===== config.mk =====
export PLATFORM = ihp-sg13g2
export DESIGN_NAME = feature_row_fetch
export DESIGN_NICKNAME = d
export VERILOG_FILES = /design/src/rtl/feature_row_fetch_pkg.sv /design/src/rtl/feature_row_fetch_row_counter.sv /design/src/rtl/feature_row_fetch.sv
export SDC_FILE = /design/constraint.sdc
export NUM_CORES = 1
export LEC_CHECK = 0
export BUFFER_PORTS_ARGS = -buffer_cell sg13g2_buf_2
export CORE_MARGIN = 20
export CORE_UTILIZATION = 55
export CTS_BUF_LIST = sg13g2_buf_16
export DETAILED_ROUTE_END_ITERATION = 8
export GPL_TIMING_DRIVEN = 0
export PLACE_DENSITY = 0.75
export SYNTH_ARGS = -nofsm -noshare
export SYNTH_HDL_FRONTEND = slang
export SYNTH_SLANG_ARGS = --single-unit

===== constraint.sdc =====
create_clock -name clk -period 2.3 [get_ports clk]
set_input_delay 0.23 -clock clk [delete_from_list [all_inputs] [get_ports clk]]
set_output_delay 0.23 -clock clk [all_outputs]
set_load 0.1 [all_outputs]

===== src/rtl/feature_row_fetch_pkg.sv =====
// Shared network parameter header for the feature-row fetch path.
// Holds the network-wide defaults (Tn, KERNEL_SIZE), the feature-buffer
// row-address width default and the fetch FSM state encoding.
// Optional feature macro used by the fetch block: ROW_FETCH_ERR_CHECK_EN.

`ifndef Tn
`define Tn 16
`endif

`ifndef KERNEL_SIZE
`define KERNEL_SIZE 11
`endif

package feature_row_fetch_pkg;

   localparam int unsigned TN_DEFAULT          = `Tn;
   localparam int unsigned KERNEL_SIZE_DEFAULT = `KERNEL_SIZE;
   localparam int unsigned ADDR_WIDTH_DEFAULT  = 10;

   localparam int unsigned CFG_WIDTH    = 8;
   localparam int unsigned STRIDE_WIDTH = 4;

   typedef enum logic [2:0] {
      ST_IDLE    = 3'd0,
      ST_ISSUE   = 3'd1,
      ST_DRAIN   = 3'd2,
      ST_PRESENT = 3'd3,
      ST_FINISH  = 3'd4
   } fetch_state_t;

   // Rows pushed for a later window: only the rows not already held over.
   function automatic logic [CFG_WIDTH-1:0] later_rows(input logic [CFG_WIDTH-1:0]    k,
                                                       input logic [STRIDE_WIDTH-1:0] s);
      logic [CFG_WIDTH-1:0] s_w;
      s_w = CFG_WIDTH'(s);
      return (s_w < k) ? s_w : k;
   endfunction

endpackage


===== src/rtl/feature_row_fetch_row_counter.sv =====
// Reusable row/window counter for the feature-row fetch block.
// Ports: clk, rst (sync active-high); clr restarts both counts; row_step_en
// adds row_step to row_idx (wraps modulo 2^ADDR_WIDTH); win_inc bumps win_idx.
// clr and a step in the same cycle yield the step applied from zero.

module feature_row_fetch_row_counter #(
   parameter int unsigned ADDR_WIDTH = 10,
   parameter int unsigned WIN_WIDTH  = 8
) (
   input  logic                  clk,
   input  logic                  rst,
   input  logic                  clr,
   input  logic                  row_step_en,
   input  logic [ADDR_WIDTH-1:0] row_step,
   input  logic                  win_inc,
   output logic [ADDR_WIDTH-1:0] row_idx,
   output logic [WIN_WIDTH-1:0]  win_idx
);

   // Counter state; clear and step may coincide on job launch.
   always_ff @(posedge clk) begin
      if (rst) begin
         row_idx <= '0;
         win_idx <= '0;
      end else begin
         row_idx <= (clr ? '0 : row_idx) + (row_step_en ? row_step : '0);
         win_idx <= (clr ? '0 : win_idx) + WIN_WIDTH'(win_inc);
      end
   end

endmodule


===== src/rtl/feature_row_fetch.sv =====
// Feature-row fetch controller: streams K-row windows from the feature buffer
// into the vertical register, waits for the shifts to land, presents each
// window to the consumer and repeats for R output rows.
// Ports: clk, rst (sync active-high); start + job config (kernel_size,
// stride, fm_rows, buf_sel, row_base_addr); vreg_enable/vreg_in_select/
// rd_addr row pushes; shift_done back-pressure; window_valid/window_ack
// handshake; busy, done, err status.
// Macro ROW_FETCH_ERR_CHECK_EN: reject illegal K/S with err instead of clamping.

module feature_row_fetch
   import feature_row_fetch_pkg::*;
#(
   parameter int unsigned Tn          = TN_DEFAULT,
   parameter int unsigned KERNEL_SIZE = KERNEL_SIZE_DEFAULT,
   parameter int unsigned ADDR_WIDTH  = ADDR_WIDTH_DEFAULT
) (
   input  logic                    clk,
   input  logic                    rst,
   input  logic                    start,
   input  logic [CFG_WIDTH-1:0]    kernel_size,
   input  logic [STRIDE_WIDTH-1:0] stride,
   input  logic [CFG_WIDTH-1:0]    fm_rows,
   input  logic                    buf_sel,
   input  logic [ADDR_WIDTH-1:0]   row_base_addr,
   output logic                    vreg_enable,
   output logic                    vreg_in_select,
   output logic [ADDR_WIDTH-1:0]   rd_addr,
   input  logic                    shift_done,
   output logic                    window_valid,
   input  logic                    window_ack,
   output logic                    busy,
   output logic                    done,
   output logic                    err
);

   // Row fetch is channel-agnostic; Tn is carried for a uniform network interface.
   if (Tn == 0) begin : g_tn_unsupported
   end

   fetch_state_t              state_q;
   logic [CFG_WIDTH-1:0]      k_q;
   logic [STRIDE_WIDTH-1:0]   s_q;
   logic [CFG_WIDTH-1:0]      r_q;
   logic [CFG_WIDTH-1:0]      n_q;
   logic [CFG_WIDTH-1:0]      iss_cnt_q;
   logic [CFG_WIDTH-1:0]      sd_cnt_q;
   logic [ADDR_WIDTH-1:0]     base_q;

   logic [CFG_WIDTH-1:0]      k_eff;
   logic [STRIDE_WIDTH-1:0]   s_eff;
   logic                      cfg_bad;
   logic [ADDR_WIDTH-1:0]     skip;
   logic [CFG_WIDTH:0]        sd_total;
   logic                      last_win;

   logic                      cnt_clr;
   logic                      row_step_en;
   logic [ADDR_WIDTH-1:0]     row_step;
   logic                      win_inc;
   logic [ADDR_WIDTH-1:0]     row_idx;
   logic [CFG_WIDTH-1:0]      win_idx;

`ifdef ROW_FETCH_ERR_CHECK_EN
   assign cfg_bad = (kernel_size == '0) || (kernel_size > CFG_WIDTH'(KERNEL_SIZE)) ||
                    (stride == '0);
   assign k_eff   = kernel_size;
   assign s_eff   = stride;
`else
   assign cfg_bad = 1'b0;
   assign k_eff   = (kernel_size == '0) ? CFG_WIDTH'(1) :
                    (kernel_size > CFG_WIDTH'(KERNEL_SIZE)) ? CFG_WIDTH'(KERNEL_SIZE) :
                    kernel_size;
   assign s_eff   = (stride == '0) ? STRIDE_WIDTH'(1) : stride;
   assign err     = 1'b0;
`endif

   // Rows between the end of one window's rows and the start of the next (S>K only).
   assign skip     = (CFG_WIDTH'(s_q) > k_q) ? ADDR_WIDTH'(CFG_WIDTH'(s_q) - k_q) : '0;
   assign sd_total = {1'b0, sd_cnt_q} + (CFG_WIDTH+1)'(shift_done);
   assign last_win = (win_idx == (r_q - CFG_WIDTH'(1)));

   // Counter controls track the same transitions the FSM takes below.
   always_comb begin
      cnt_clr     = 1'b0;
      row_step_en = 1'b0;
      row_step    = '0;
      win_inc     = 1'b0;
      case (state_q)
         ST_IDLE: begin
            if (start) begin
               cnt_clr = 1'b1;
               if (!cfg_bad && (fm_rows != '0)) begin
                  row_step_en = 1'b1;
                  row_step    = ADDR_WIDTH'(1);
               end
            end
         end
         ST_ISSUE: begin
            if (iss_cnt_q != n_q) begin
               row_step_en = 1'b1;
               row_step    = ADDR_WIDTH'(1);
            end
         end
         ST_PRESENT: begin
            if (window_ack) begin
               win_inc = 1'b1;
               if (!last_win) begin
                  row_step_en = 1'b1;
                  row_step    = skip + ADDR_WIDTH'(1);
               end
            end
         end
         default: ;
      endcase
   end

   feature_row_fetch_row_counter #(
      .ADDR_WIDTH (ADDR_WIDTH),
      .WIN_WIDTH  (CFG_WIDTH)
   ) row_counter (
      .clk         (clk),
      .rst         (rst),
      .clr         (cnt_clr),
      .row_step_en (row_step_en),
      .row_step    (row_step),
      .win_inc     (win_inc),
      .row_idx     (row_idx),
      .win_idx     (win_idx)
   );

   // Fetch FSM with registered outputs.
   always_ff @(posedge clk) begin
      if (rst) begin
         state_q        <= ST_IDLE;
         k_q            <= '0;
         s_q            <= '0;
         r_q            <= '0;
         n_q            <= '0;
         iss_cnt_q      <= '0;
         sd_cnt_q       <= '0;
         base_q         <= '0;
         vreg_enable    <= 1'b0;
         vreg_in_select <= 1'b0;
         rd_addr        <= '0;
         window_valid   <= 1'b0;
         busy           <= 1'b0;
         done           <= 1'b0;
`ifdef ROW_FETCH_ERR_CHECK_EN
         err            <= 1'b0;
`endif
      end else begin
         case (state_q)
            ST_IDLE: begin
               if (start) begin
                  k_q            <= k_eff;
                  s_q            <= s_eff;
                  r_q            <= fm_rows;
                  n_q            <= k_eff;
                  base_q         <= row_base_addr;
                  vreg_in_select <= buf_sel;
                  iss_cnt_q      <= CFG_WIDTH'(1);
                  sd_cnt_q       <= '0;
                  busy           <= 1'b1;
`ifdef ROW_FETCH_ERR_CHECK_EN
                  err            <= cfg_bad;
`endif
                  if (cfg_bad || (fm_rows == '0)) begin
                     state_q <= ST_FINISH;
                     done    <= 1'b1;
                  end else begin
                     state_q     <= ST_ISSUE;
                     vreg_enable <= 1'b1;
                     rd_addr     <= row_base_addr;
                  end
               end
            end
            ST_ISSUE: begin
               // Shifts from early rows can complete while later rows still issue.
               sd_cnt_q <= CFG_WIDTH'(sd_total);
               if (iss_cnt_q == n_q) begin
                  vreg_enable <= 1'b0;
                  state_q     <= ST_DRAIN;
               end else begin
                  rd_addr   <= base_q + row_idx;
                  iss_cnt_q <= iss_cnt_q + CFG_WIDTH'(1);
               end
            end
            ST_DRAIN: begin
               sd_cnt_q <= CFG_WIDTH'(sd_total);
               if (sd_total >= {1'b0, n_q}) begin
                  state_q      <= ST_PRESENT;
                  window_valid <= 1'b1;
               end
            end
            ST_PRESENT: begin
               if (window_ack) begin
                  window_valid <= 1'b0;
                  if (last_win) begin
                     state_q <= ST_FINISH;
                     done    <= 1'b1;
                  end else begin
                     state_q     <= ST_ISSUE;
                     vreg_enable <= 1'b1;
                     rd_addr     <= base_q + row_idx + skip;
                     n_q         <= later_rows(k_q, s_q);
                     iss_cnt_q   <= CFG_WIDTH'(1);
                     sd_cnt_q    <= '0;
                  end
               end
            end
            ST_FINISH: begin
               done           <= 1'b0;
               busy           <= 1'b0;
               vreg_in_select <= 1'b0;
               state_q        <= ST_IDLE;
            end
            default: state_q <= ST_IDLE;
         endcase
      end
   end

endmodule


* Word-level counts from Yosys, hierarchy flattened
Cells that the tools add are included.
Operators by class: $add $sub $neg 9, order comparisons 4, equal/unequal tests 16, muxes and demuxes 68, reduce and logical (&&, ||, !) cells 22
Operator list (count):
- 8-bit two-way mux | 14
- 10-bit two-way mux | 10
- 10-bit one-hot mux with 3 select lines | 2
- 8-bit one-hot mux with 3 select lines | 2
- 10-bit adder | 3
- 1-bit two-way mux | 25
- 3-bit two-way mux | 6
- 2-bit != test, second input constant | 9
- 8-bit equality test | 2
- 8-bit logical NOT | 2
- 8-bit one-hot mux with 2 select lines | 1
- 3-bit one-hot mux with 4 select lines | 1
- 4-bit AND reduction | 3
- 6-bit AND reduction | 2
- 10-bit by 1-bit adder with 10-bit output, second input constant | 1
- 5-bit AND reduction | 2
- 8-bit by 1-bit adder with 9-bit output | 1
- 9-bit by 8-bit >= comparator with 1-bit output | 1
- 1-bit one-hot mux with 3 select lines | 3
- 3-bit nonzero test | 3
- 4-bit by 8-bit subtractor with 9-bit output | 1
- 8-bit by 1-bit adder with 8-bit output | 1
- 8-bit by 1-bit adder with 8-bit output, second input constant | 1
- 4-bit by 8-bit greater-than comparator with 1-bit output | 1
- 16 further kinds | 22
Word-level totals: register bits after elaboration 90, input bits 36, output and inout bits 16, logic and storage cells 135

* Longest topological paths before layout
Gate-level depths: netlist (run 1).
depth after elaboration 8, mapped depth 15, mapped depth without buffers 11

* Cells and area by module
From an unflattened synthesis (run 1), not the netlist that was laid out.
Second synthesis, totals: cells, all modules 781, area total of the unflattened synthesis 11022.0 µm²
By module, submodules not included:
- feature_row_fetch | instances 1, cells an instance 603, area an instance 8574.6 µm², sequential area each 3135.3 µm²
- feature_row_fetch_row_counter | instances 1, cells an instance 178, area an instance 2447.4 µm², sequential area each 881.8 µm²

* Least setup slack after synthesis (run 1)
OpenSTA, ideal clock, no wires.
path kind register to register, start point reg k_q[0], end point reg row_counter.row_idx[7], setup time 0.118 ns, data arrival time 1.839 ns, data required time 2.182 ns, path slack 0.344 ns, cell stages (with the launch flop) 14, buffers on the path 2, clock period less this slack 1.956 ns, path through dfrbpq_1 -> nor2b_2 -> a21oi_2 -> a221oi_1 -> nor2_2 -> nor3_2 -> a21oi_2 -> buf_8 -> o21ai_1 -> a221oi_1 -> buf_4 -> a221oi_1 -> nand4_1 -> mux2_1
On the way: longest elaborated chain between the ends 8, elaborated cells between the ends (all ways) 9, those cells by class add/sub: 3; order compare: 1; mux: 5
RTL lines:
- start: declaration | line feature_row_fetch.sv:41 | logic [CFG_WIDTH-1:0] k_q;
- start signal: assignment | line feature_row_fetch.sv:155 | k_q <= k_eff;
- 4-bit by 8-bit subtractor with 9-bit output or 4-bit by 8-bit greater-than comparator with 1-bit output (tied branches) | line feature_row_fetch.sv:78 | assign skip = (CFG_WIDTH'(s_q) > k_q) ? ADDR_WIDTH'(CFG_WIDTH'(s_q) - k_q) : '0;
- 10-bit two-way mux * | line feature_row_fetch.sv:78
- 10-bit by 1-bit adder with 10-bit output * | line feature_row_fetch.sv:109 | row_step = skip + ADDR_WIDTH'(1);
- 10-bit two-way mux * | line feature_row_fetch.sv:107 | if (!last_win) begin
- 10-bit two-way mux * | line feature_row_fetch.sv:105 | if (window_ack) begin
- 10-bit one-hot mux with 3 select lines * | line feature_row_fetch.sv:88 | case (state_q)
- 10-bit two-way mux * | line feature_row_fetch_row_counter.sv:26 | row_idx <= (clr ? '0 : row_idx) + (row_step_en ? row_step : '0);
- 10-bit adder * | line feature_row_fetch_row_counter.sv:26
- end signal: assignment | line feature_row_fetch_row_counter.sv:26
- end: declaration | line feature_row_fetch_row_counter.sv:16 | output logic [ADDR_WIDTH-1:0] row_idx,
Mark *: on every way between the ends. The rest lies on a longest branch, timed or not. A chain may end at the register's enable or synchronous reset.

* Worst setup path in the final report (run 1)
start point reg iss_cnt_q[4], end point reg row_counter.row_idx[4]
On the way: longest elaborated chain between the ends 5, elaborated cells between the ends (all ways) 7, those cells by class add/sub: 1; eq/ne: 1; mux: 5
RTL lines:
- start: declaration | line feature_row_fetch.sv:45 | logic [CFG_WIDTH-1:0] iss_cnt_q;
- start signal: assignment | line feature_row_fetch.sv:185 | iss_cnt_q <= iss_cnt_q + CFG_WIDTH'(1);
- 8-bit != test * | line feature_row_fetch.sv:99 | if (iss_cnt_q != n_q) begin
- 1-bit two-way mux | line feature_row_fetch.sv:99
- 10-bit one-hot mux with 3 select lines or 1-bit one-hot mux with 3 select lines (tied branches) | line feature_row_fetch.sv:88
- 10-bit two-way mux * | line feature_row_fetch_row_counter.sv:26
- 10-bit adder * | line feature_row_fetch_row_counter.sv:26
Marks and branches as above.

==> results of run 1 <==
==> where the power goes <==
group          switching [W]  internal, W
Clock               0.000496      0.00108
Sequential          0.000102      0.00227
Combinational        0.00159     0.000857
==> registers in the layout (all words and copies together) (netlist names) <==
| name | flops |
|---|---|
| base_q | 10 |
| busy | 1 |
| done | 1 |
| iss_cnt_q | 8 |
| k_q | 4 |
| n_q | 4 |
| r_q | 8 |
| rd_addr | 10 |
| row_counter.row_idx | 10 |
| row_counter.win_idx | 8 |
| s_q | 4 |
| sd_cnt_q | 8 |
| state_q | 3 |
| vreg_enable | 1 |
| vreg_in_select | 1 |
| window_valid | 1 |
==> final cells by class <==
cell class              instances  area, um^2
multi-input cells             667        6540
fillers                      1060        6250
flip-flops and latches         82        4020
repair buffers                109         913
plain buffers                  73         827
clock buffers                  17         771
tie cells                      83         602
inverters                      25         145
clock inverters                14        76.2
==> cells in the mapped netlist (2+ instances only) <==
cell type,n,area share
buf_2,7,0.0055
or2_1,4,0.0032
and2_1,16,0.013
a21oi_1,84,0.066
nand2_1,116,0.073
xnor2_1,34,0.043
nor2_2,2,0.0019
a221oi_1,19,0.024
mux2_1,11,0.017
inv_2,2,0.0013
nand2b_1,14,0.011
nor4_1,14,0.013
nand4_1,6,0.0057
a21o_1,10,0.011
buf_1,49,0.031
buf_8,16,0.033
a21oi_2,6,0.0076
nor2b_2,4,0.0044
nand3_1,26,0.021
a22oi_1,18,0.017
nand2b_2,2,0.0025
nand3b_1,7,0.0077
dfrbpq_1,82,0.35
inv_1,23,0.011
and4_1,3,0.0038
or3_1,6,0.0066
buf_4,3,0.0038
o21ai_1,71,0.056
nand2_2,7,0.0066
nor3_1,38,0.030
mux2_2,2,0.0035
xor2_1,18,0.023
nor3_2,2,0.0028
and3_1,7,0.0077
nor2_1,93,0.059
nor2b_1,24,0.019
==> worst register-to-register path, stage by stage, from the launching register on <==
cell      delay, ns
dfrbpq_1       0.19
nor4_1         0.23
nand2_1        0.13
nor4_2         0.23
nand2b_2       0.18
nor3_1         0.06
a21oi_2        0.08
buf_8          0.08
buf_2          0.12
a21oi_2        0.10
a221oi_1       0.16
buf_4          0.14
buf_1          0.11
o21ai_1        0.10
and3_1         0.10
nor3_1         0.07
==> kinds of logic (layout without fill, tap and decap cells) <==
| logic type | after synthesis | count (layout) |
|---|---|---|
| xor+xnor | 52 | 52 |
| buf+inv | 100 | 238 |
| mux | 13 | 13 |
| simple gates | 394 | 394 |
| other cells | 2 | 83 |
| compound gates | 208 | 208 |
| flops | 82 | 82 |
==> path summary, 6_finish.rpt <==
| path | cells past startpoint | end |
|---|---|---|
| max reg2reg | 15 | row_counter.row_idx[4] |
| min | 3 | r_q[3] |
| max | 15 | row_counter.row_idx[4] |
| min reg2reg | 2 | rd_addr[1] |
==> metal layers <==
layer   vias to the layer above  GRT usage  routed length, um  share of wire
Metal1                     3316          -                  -              -
Metal2                     2954      0.254              12700           0.49
Metal3                      279      0.163              11600           0.45
Metal4                        2    0.00146               1670          0.064
Metal5                        -          0                 18        0.00069
==> per-stage QoR <==
step / area [um^2] / power [W] / TNS [ns] / hold slack (ns) / utilization
after floorplan: 12100 / 0.00409 / 0 / 0.274 / -
after global placement: 12500 / 0.00459 / 0 / 0.284 / 0.622
after detailed placement: 12800 / 0.00471 / -0.664 / 0.285 / 0.635
after CTS: 13700 / 0.00633 / -0.0238 / 0.159 / 0.680
after global routing: 13900 / 0.00669 / -0.126 / 0.173 / 0.690
final: 13900 / 0.00640 / 0 / 0.191 / 0.690
==> timing repair <==
action / in CTS / in global routing
endpoints found under the setup margin: 7 / 18
resized for setup: 2 / 25
endpoints found under the hold margin: 0 / 0
pin swaps: 10 / 19
setup buffers: 8 / 17
==> flow_summary_export.csv, run 1 <==
group,metric,value,unit
logic_synthesis,syn-cell-area,0.0115,mm^2
setup_path,end_kind,"flop",
clock_network,clock-sinks,82,
setup_path,cp.buffers_inverters,4,
grt,grt_max_degree,17,
clock_network,clk_latency,0.22,ns
logic_synthesis,synth_comb_area_leader,"simple AND/OR/NAND/NOR gates",
detailed_routing,wire_per_inst,24.3,um
setup_path,cp_data_required_time,2.38,ns
sta,skew,0.00607,ns
placed_design,placed_cells,1016,
logic_synthesis,synth.distinct_cells,41,
outcome,status,"finished, violations left",
placed_design,port_buffers,48,
cells_and_area,antenna_cells,0,
sta,final-hold-violation-count,0,
logic_synthesis,synth_mux_area_frac,0.0208,
floorplan,n_tap_cell,0,
power,vdd_drop_max,7.07,mV
setup_path,criticalPathCategory,"flop to flop",
clock_network,cts_root_buf,"buf_16",
logic_synthesis,ys_seq_elements,82,
sta,tightest_slew,0.351,ns
clock_network,clk_pin_slew_worst_paths,0.03,ns
logic_synthesis,ys_warn_count,1,
setup_path,r2r-start,"iss_cnt_q[4]",
floorplan,die_x,185,um
grt,grt_pass1_vias,6159,
grt,grt_antenna_before_repair,0,
logic_synthesis,synthSimpleGateAreaFrac,0.296,
detailed_routing,finalWirelength,26000,um
sta,period_share,0.964,
min_path,hold_start,"fm_rows[3]",
cells_and_area,final_cells,1070,
floorplan,start_util,0.571,
cells_and_area,drive_above_1_share,0.137,
setup_path,startpoint,"iss_cnt_q[4]",
sta,finalWorstSetupSlack,0.0831,ns
grt,grt_first_pass_wirelength,39800,um
floorplan,chipHeight,185,um
sta,drv_fanout,1,
logic_synthesis,seq_area_frac_synth,0.350,
setup_path,path_cells,"nor4_1 > nand2_1 > nor4_2 > nand2b_2 > nor3_1 > a21oi_2 > buf_8 > buf_2 > a21oi_2 > a221oi_1 > buf_4 > buf_1 > o21ai_1 > and3_1 > nor3_1",
sta,min_period,2.22,ns
setup_path,start_kind,"flop",
floorplan,io_pins,52,
setup_path,slowest_stage,"nor4_1",
logic_synthesis,synth-xor-area-share,0.0657,
clock_network,cts_max_level,4,
detailed_routing,vias_per_cell,6.12,
sta,finalSetupViolCount,0,
clock_network,clk_path_buf_depth,2,
detailed_routing,remaining_drc_errors,0,
setup_path,crit_path_max_incr_delay,0.23,ns
logic_synthesis,avgSynthCellArea,13.5,um^2
cells_and_area,area_growth,20.9,%
power,pwr_density_cell,461,mW/mm^2
logic_synthesis,synthCells,851,
cells_and_area,final_cell_mix,"112 x nand2_1, 96 x buf_1, 89 x nor2_1",
cells_and_area,nets,1094,
detailed_routing,first_iter_violations,455,
clock_network,cts_tree,"done",
placed_design,place_congestion,0.544,
setup_path,crit_path_max_fanout,8,
detailed_routing,dr_total_vias,6551,
detailed_routing,ant_nets,0,
grt,grt_overflow,0,
setup_path,cp_top_family,"simple AND/OR/NAND/NOR gates",
power,p_leak,462,nW
sta,max_slew_margin,0.860,
placed_design,dp_slack,-0.242,ns
logic_synthesis,synth_compound_area_frac,0.182,
floorplan,core.rowCount,37,
placed_design,dpl.hpwl,20100,um
grt,grtUsageTotal,0.102,
logic_synthesis,synthFlopType,"dfrbpq_1",
detailed_routing,first_pass_iters,5,
setup_path,worstPathArrival,2.30,ns
floorplan,fp.coreArea,0.0201,mm^2
clock_network,cts_made_buffers,17,
outcome,violations,"fanout limit",
cells_and_area,final_common_cell,"nand2_1",
run,max_cap_viol_count,0,
floorplan,fp.dieArea,0.0341,mm^2
clock_network,cts_hold_buf,0,
min_path,hold_path_class,"input pin to flop",
sta,fmax,451,MHz
setup_path,regToRegSetupSlack,0.08,ns
sta,report.final.slew_viol_count,0,
Power figures use the tool's default switching activity.
==> inputs of run 2 (changes only) <==
Settings changed: SYNTH_HIERARCHICAL set to 1.
==> run 2 against run 1 <==
  * The flow finishes with violations (fanout limit, setup timing)
  * Sequential share of layout area is essentially flat
  * Final area increased by 0.17%
  * Fmax down 11%
==> flow_summary_export.csv, run 2 <==
group,metric,value,unit
outcome,status,"finished, violations left",
outcome,violations,"fanout limit, setup timing",
clock_network,clock-sinks,82,
setup_path,crit_path_max_incr_delay,0.25,ns
sta,skew,0.00310,ns
logic_synthesis,ys_top_cells_by_area,"dfrbpq_1 36%, nand2_1 7.2%, a21oi_1 6.3%",
clock_network,cts_root_buf,"buf_16",
setup_path,start_kind,"flop",
logic_synthesis,synth-xor-area-share,0.0988,
floorplan,fp.dieArea,0.0330,mm^2
setup_path,cpMostUsedCell,"buf_1",
setup_path,reg2reg_to,"row_counter/row_idx[6]",
power,p_leak,418,nW
clock_network,clk_latency,0.21,ns
grt,grt_first_pass_wirelength,37700,um
clock_network,clk_path_buf_depth,2,
floorplan,die_x,182,um
sta,max_slew_margin,0.887,
grt,grt_pass1_vias,5873,
floorplan,n_tap_cell,0,
sta,min_period,2.49,ns
setup_path,crit_path_max_fanout,3,
logic_synthesis,synthSimpleGateAreaFrac,0.290,
clock_network,cts_max_level,4,
placed_design,dpl.hpwl,17800,um
logic_synthesis,synth_top_area_share,0.364,
setup_path,end_kind,"flop",
sta,final-hold-violation-count,0,
detailed_routing,wire_per_inst,23.0,um
detailed_routing,first_iter_violations,314,
clock_network,cts_hold_buf,0,
setup_path,worst-r2r-cell-count,18,
logic_synthesis,synthCells,781,
sta,finalSetupViolCount,8,
setup_path,path_cells,"or4_1 > nor3_2 > buf_1 > nor3_1 > a221oi_1 > nor4_2 > buf_2 > nand2b_2 > buf_2 > nor3_2 > a21oi_2 > buf_1 > o21ai_1 > nand4_1 > buf_1 > a221oi_1 > or3_1 > a21oi_1",
clock_network,cts_tree,"done",
grt,grtUsageTotal,0.0971,
logic_synthesis,synth.distinct_cells,41,
power,pwr_density_cell,501,mW/mm^2
sta,rsz0062_at_grt,"yes",
cells_and_area,drive_above_1_share,0.153,
detailed_routing,remaining_drc_errors,0,
cells_and_area,area_growth,26.3,%
setup_path,slowest_stage,"or4_1",
min_path,hold_start,"stride[1]",
logic_synthesis,ys_warn_count,4,
setup_path,cp.buffers_inverters,5,
detailed_routing,dr_total_vias,6141,
cells_and_area,antenna_cells,0,
sta,holdWs,0.195,ns
sta,fmax,402,MHz
clock_network,cts_made_buffers,17,
floorplan,chipHeight,182,um
sta,finalWorstSetupSlack,-0.189,ns
logic_synthesis,netlist_top_cells_count,"110 x nand2_1, 82 x dfrbpq_1, 81 x nor2_1",
setup_path,regToRegSetupSlack,-0.19,ns
setup_path,criticalPathCategory,"flop to flop",
cells_and_area,nets,1075,
cells_and_area,multi_input_area,0.00631,mm^2
sta,drv_fanout,1,
clock_network,clk_pin_slew_worst_paths,0.03,ns
logic_synthesis,synth_most_common_cell,"nand2_1",
placed_design,place_congestion,0.522,
detailed_routing,vias_per_cell,5.84,
run,max_cap_viol_count,0,
logic_synthesis,synthFlopType,"dfrbpq_1",
cells_and_area,regArea,0.00402,mm^2
detailed_routing,wl_metal4,1370,um
min_path,whs_endpoint,"s_q[1]",
logic_synthesis,synth_compound_area_frac,0.152,
cells_and_area,final_common_cell,"nand2_1",
grt,grt_overflow,0,
logic_synthesis,ys_seq_elements,82,
setup_path,worstPathArrival,2.58,ns
sta,report.final.slew_viol_count,0,
floorplan,io_pins,52,
setup_path,cp_data_required_time,2.39,ns
min_path,hold_path_class,"input pin to flop",
logic_synthesis,synth_area_leader_cell,"dfrbpq_1",
logic_synthesis,syn-cell-area,0.0110,mm^2
setup_path,cp_top_family,"simple AND/OR/NAND/NOR gates",
sta,period_share,1.08,
sta,setup-tns-final,-1.01,ns
floorplan,fp.coreArea,0.0192,mm^2
floorplan,start_util,0.574,
detailed_routing,ant_nets,0,
cells_and_area,fill_cells,896,
detailed_routing,wl_metal3,9860,um
detailed_routing,finalWirelength,24100,um
min_path,whs_path_depth,3,
logic_synthesis,seq_area_frac_synth,0.364,
detailed_routing,metal2_length,12900,um
cells_and_area,final_cell_mix,"107 x nand2_1, 88 x buf_1, 82 x tiehi",
logic_synthesis,synth_comb_area_leader,"simple AND/OR/NAND/NOR gates",
power,vdd_drop_max,7.15,mV
sta,tightest_slew,0.283,ns
placed_design,port_buffers,50,
detailed_routing,first_pass_iters,4,
grt,grt_antenna_before_repair,0,
grt,grt_max_degree,17,
setup_path,r2r-start,"r_q[1]",
cells_and_area,top_regs,"base_q: 10 flops, rd_addr: 10 flops, row_counter/row_idx: 10 flops",
floorplan,core.rowCount,36,
logic_synthesis,avgSynthCellArea,14.1,um^2
logic_synthesis,synth_mux_area_frac,0.0216,
[run 2: cell count changes in the layout (fill, tap and decap cells not counted), sizes merged, moves of 3 or more]
cell / previous run / this run
nand2: 123 / 111
nor3: 40 / 34
nor2: 95 / 82
a21oi: 90 / 82
a22oi: 18 / 12
or2: 5 / 11
nand2b: 16 / 23
tielo: 1 / 26
o21ai: 71 / 41
buf: 199 / 202
and2: 16 / 19
nand3: 26 / 21
xor2: 18 / 36
xnor2: 34 / 39
[run 2: kinds of logic after synthesis]
kind of cell           count (synthesis)
AO/OA/AOI/OAI                        163
XOR/XNOR                              75
buffers and inverters                 77
flip-flops                            82
multiplexers                          13
other                                  3
AND/OR/NAND/NOR                      368
[run 2: layout make-up]
cell class / instances / share of cell area
plain buffers: 48 / 0.0447
clock buffers: 17 / 0.0554
clock inverters: 14 / 0.00548
multi-input cells: 619 / 0.454
flip-flops and latches: 82 / 0.289
inverters: 26 / 0.0107
tie cells: 108 / 0.0563
repair buffers: 137 / 0.0846
[run 2: per-layer routing]
layer | track usage | part of all wire
Metal2 | 0.256 | 0.53
Metal3 | 0.142 | 0.41
Metal4 | 0.00419 | 0.057
Metal5 | 0 | 0.00037
[run 2: where the power goes]
part	internal, W	switching (W)	total, W
sequential	0.00233	0.000157	0.00249
combinational	0.00116	0.00174	0.00290
clock	0.00108	0.000490	0.00157
total	0.00458	0.00239	0.00697
[run 2: how the worst max path moves through the flow]
stage / depth (start not counted) / endpoint / start
2_1_floorplan: 16 / row_counter/row_idx[8] / r_q[0]
4_1_cts: 15 / row_counter/row_idx[6] / r_q[0]
6_report: 18 / row_counter/row_idx[6] / r_q[1]
3_5_place_dp: 19 / row_counter/row_idx[8] / state_q[0]
3_3_place_gp: 16 / row_counter/row_idx[8] / r_q[0]
5_1_grt: 17 / row_counter/row_idx[8] / r_q[1]
[run 2: metrics by stage]
step,instances,setup WS (ns),power (W),area (um^2),utilization
after global placement,936,-0.532,0.00488,12200,0.638
final,1051,-0.189,0.00697,13900,0.725
after floorplan,886,-0.0625,0.00441,11800,-
after CTS,1034,-0.164,0.00680,13700,0.713
after detailed placement,966,-0.807,0.00504,12500,0.649
after global routing,1051,-0.365,0.00730,13900,0.725
[run 2: tightest hold or removal path: stages]
cell	delay [ns]
buf_2	0.06
nand2_1	0.03
a21oi_1	0.05
[run 2: repair_timing]
action,CTS,global route
endpoints found under the hold margin,0,0
endpoints found under the setup margin,18,21
gates cloned,0,0
pin swaps,24,22
setup buffers,42,24
resized for setup,27,23
==> inputs of run 3 (changes only) <==
Settings changed: CORE_MARGIN 20 to not set.
==> run 3 against run 2 <==
  * The flow still finishes with violations (fanout limit, setup timing)
  * Sequential share of layout area increased by 0.20 points
  * Combinational power decreased by 2%
  * Sequential power about the same
  * Cell count decreased by 1.0%
  * Largest cell class unchanged
==> flow_summary_export.csv, run 3 (same netlist as run 2, synthesis figures left out) <==
group,metric,value,unit
outcome,status,"finished, violations left",
outcome,violations,"fanout limit, setup timing",
setup_path,end_kind,"flop",
grt,grt_max_degree,17,
floorplan,core.rowCount,37,
power,vdd_drop_max,14.6,mV
floorplan,fp.dieArea,0.0312,mm^2
clock_network,cts_tree,"done",
cells_and_area,final_core_utilization,0.701,
setup_path,cp_top_family,"simple AND/OR/NAND/NOR gates",
detailed_routing,first_pass_iters,5,
detailed_routing,finalWirelength,23200,um
setup_path,start_kind,"flop",
sta,tightest_slew,0.322,ns
detailed_routing,vias_per_cell,5.80,
clock_network,cts_hold_buf,0,
grt,grt_antenna_before_repair,0,
cells_and_area,top_regs,"base_q: 10 flops, rd_addr: 10 flops, row_counter/row_idx: 10 flops",
sta,drv_fanout,1,
setup_path,crit_path_max_fanout,4,
cells_and_area,final_cell_mix,"106 x nand2_1, 83 x buf_1, 82 x tiehi",
power,p_leak,455,nW
floorplan,start_util,0.558,
sta,finalWorstSetupSlack,-0.265,ns
sta,max_slew_margin,0.872,
grt,grtUsageTotal,0.101,
clock_network,clock-sinks,82,
clock_network,cts_max_level,4,
cells_and_area,nets,1064,
cells_and_area,multi_input_area,0.00631,mm^2
detailed_routing,first_iter_violations,418,
floorplan,fp.coreArea,0.0197,mm^2
clock_network,clk_path_buf_depth,2,
grt,grt_first_pass_wirelength,36600,um
placed_design,port_buffers,50,
detailed_routing,remaining_drc_errors,0,
placed_design,place_congestion,0.489,
setup_path,cp.buffers_inverters,4,
cells_and_area,fill_cells,949,
grt,grt_pass1_vias,5755,
cells_and_area,final_common_cell,"nand2_1",
power,design_power_total,0.00690,W
setup_path,crit_path_max_incr_delay,0.24,ns
placed_design,dpl.hpwl,17900,um
grt,grt_overflow,0,
detailed_routing,ant_nets,0,
power,pwr_density_cell,498,mW/mm^2
sta,min_period,2.57,ns
detailed_routing,wire_per_inst,22.3,um
setup_path,path_cells,"or4_1 > nor3_2 > xor2_1 > a221oi_1 > nor4_2 > buf_2 > buf_2 > nand2b_2 > nor3_2 > nand3_1 > o21ai_1 > nand4_1 > buf_1 > buf_2 > a221oi_1 > or3_1 > a21oi_1",
clock_network,cts_root_buf,"buf_16",
floorplan,chipHeight,177,um
sta,rsz0062_at_grt,"yes",
cells_and_area,area_growth,25.5,%
run,max_cap_viol_count,0,
sta,fmax,390,MHz
sta,period_share,1.12,
cells_and_area,regArea,0.00403,mm^2
cells_and_area,antenna_cells,0,
clock_network,clk_latency,0.22,ns
sta,holdWs,0.196,ns
setup_path,slowest_stage,"or4_1",
clock_network,cts_made_buffers,17,
cells_and_area,drive_above_1_share,0.150,
sta,report.final.slew_viol_count,0,
sta,skew,0.00686,ns
floorplan,io_pins,52,
detailed_routing,dr_total_vias,6036,
setup_path,criticalPathCategory,"flop to flop",
floorplan,die_x,177,um
setup_path,worstPathArrival,2.65,ns
clock_network,clk_pin_slew_worst_paths,0.02,ns
sta,finalSetupViolCount,6,
min_path,hold_path_class,"input pin to flop",
sta,final-hold-violation-count,0,
floorplan,n_tap_cell,0,
setup_path,cp_data_required_time,2.39,ns
setup_path,cpMostUsedCell,"buf_2",
## run 3: changes by cell type in the layout (fill, tap and decap cells not counted), sizes merged
cell  change
buf      -11
## run 3: path summary, 6_finish.rpt
| path | startpoint | endpoint | slack (ns) | cells after the start |
|---|---|---|---|---|
| setup / recovery | r_q[2] | row_counter/row_idx[6] | -0.27 | 17 |
| hold / removal | stride[3] | s_q[3] | 0.20 | 3 |
| setup reg to reg | r_q[2] | row_counter/row_idx[6] | -0.27 | 17 |
| hold reg to reg | rd_addr[7] | rd_addr[7] | 0.29 | 2 |
## run 3: what timing repair did
item                                    CTS  global route
pin swaps                                21            21
endpoints found under the setup margin   19            27
setup buffers                            24            23
gates resized for setup                  23            22
## run 3: cell type report
type,instances,area share
plain buffers,48,0.0450
clock buffers,17,0.0557
clock inverters,14,0.00551
inverters,26,0.0108
multi-input cells,619,0.456
flip-flops and latches,82,0.291
tie cells,108,0.0567
repair buffers,126,0.0795
## run 3: power by group
part	internal (W)	switching, W	total (W)
combinational	0.00115	0.00169	0.00284
sequential	0.00233	0.000152	0.00249
clock	0.00108	0.000486	0.00157
## run 3: tightest hold or removal path, delay by kind of cell
kind	cells	cell delay, ns
buf+inv	1	0.06
compound gates	1	0.05
simple gates	1	0.03
## run 3: per-stage QoR
stage	setup WS [ns]	cell area (um^2)	instances	setup TNS, ns
final	-0.265	13800	1040	-1.34
after global routing	-0.402	13800	1040	-2.40
after CTS	-0.167	13600	1018	-0.857
after detailed placement	-0.848	12500	966	-5.78
after global placement	-0.543	12200	936	-2.48
after floorplan	-0.0625	11800	886	-0.125
## run 3: metal layers
layer,up-vias,global-route usage,wire (um)
Metal3,255,0.144,9370
Metal5,-,0,59
Metal4,9,0.00712,1890
Metal1,3118,-,-
Metal2,2654,0.270,11900
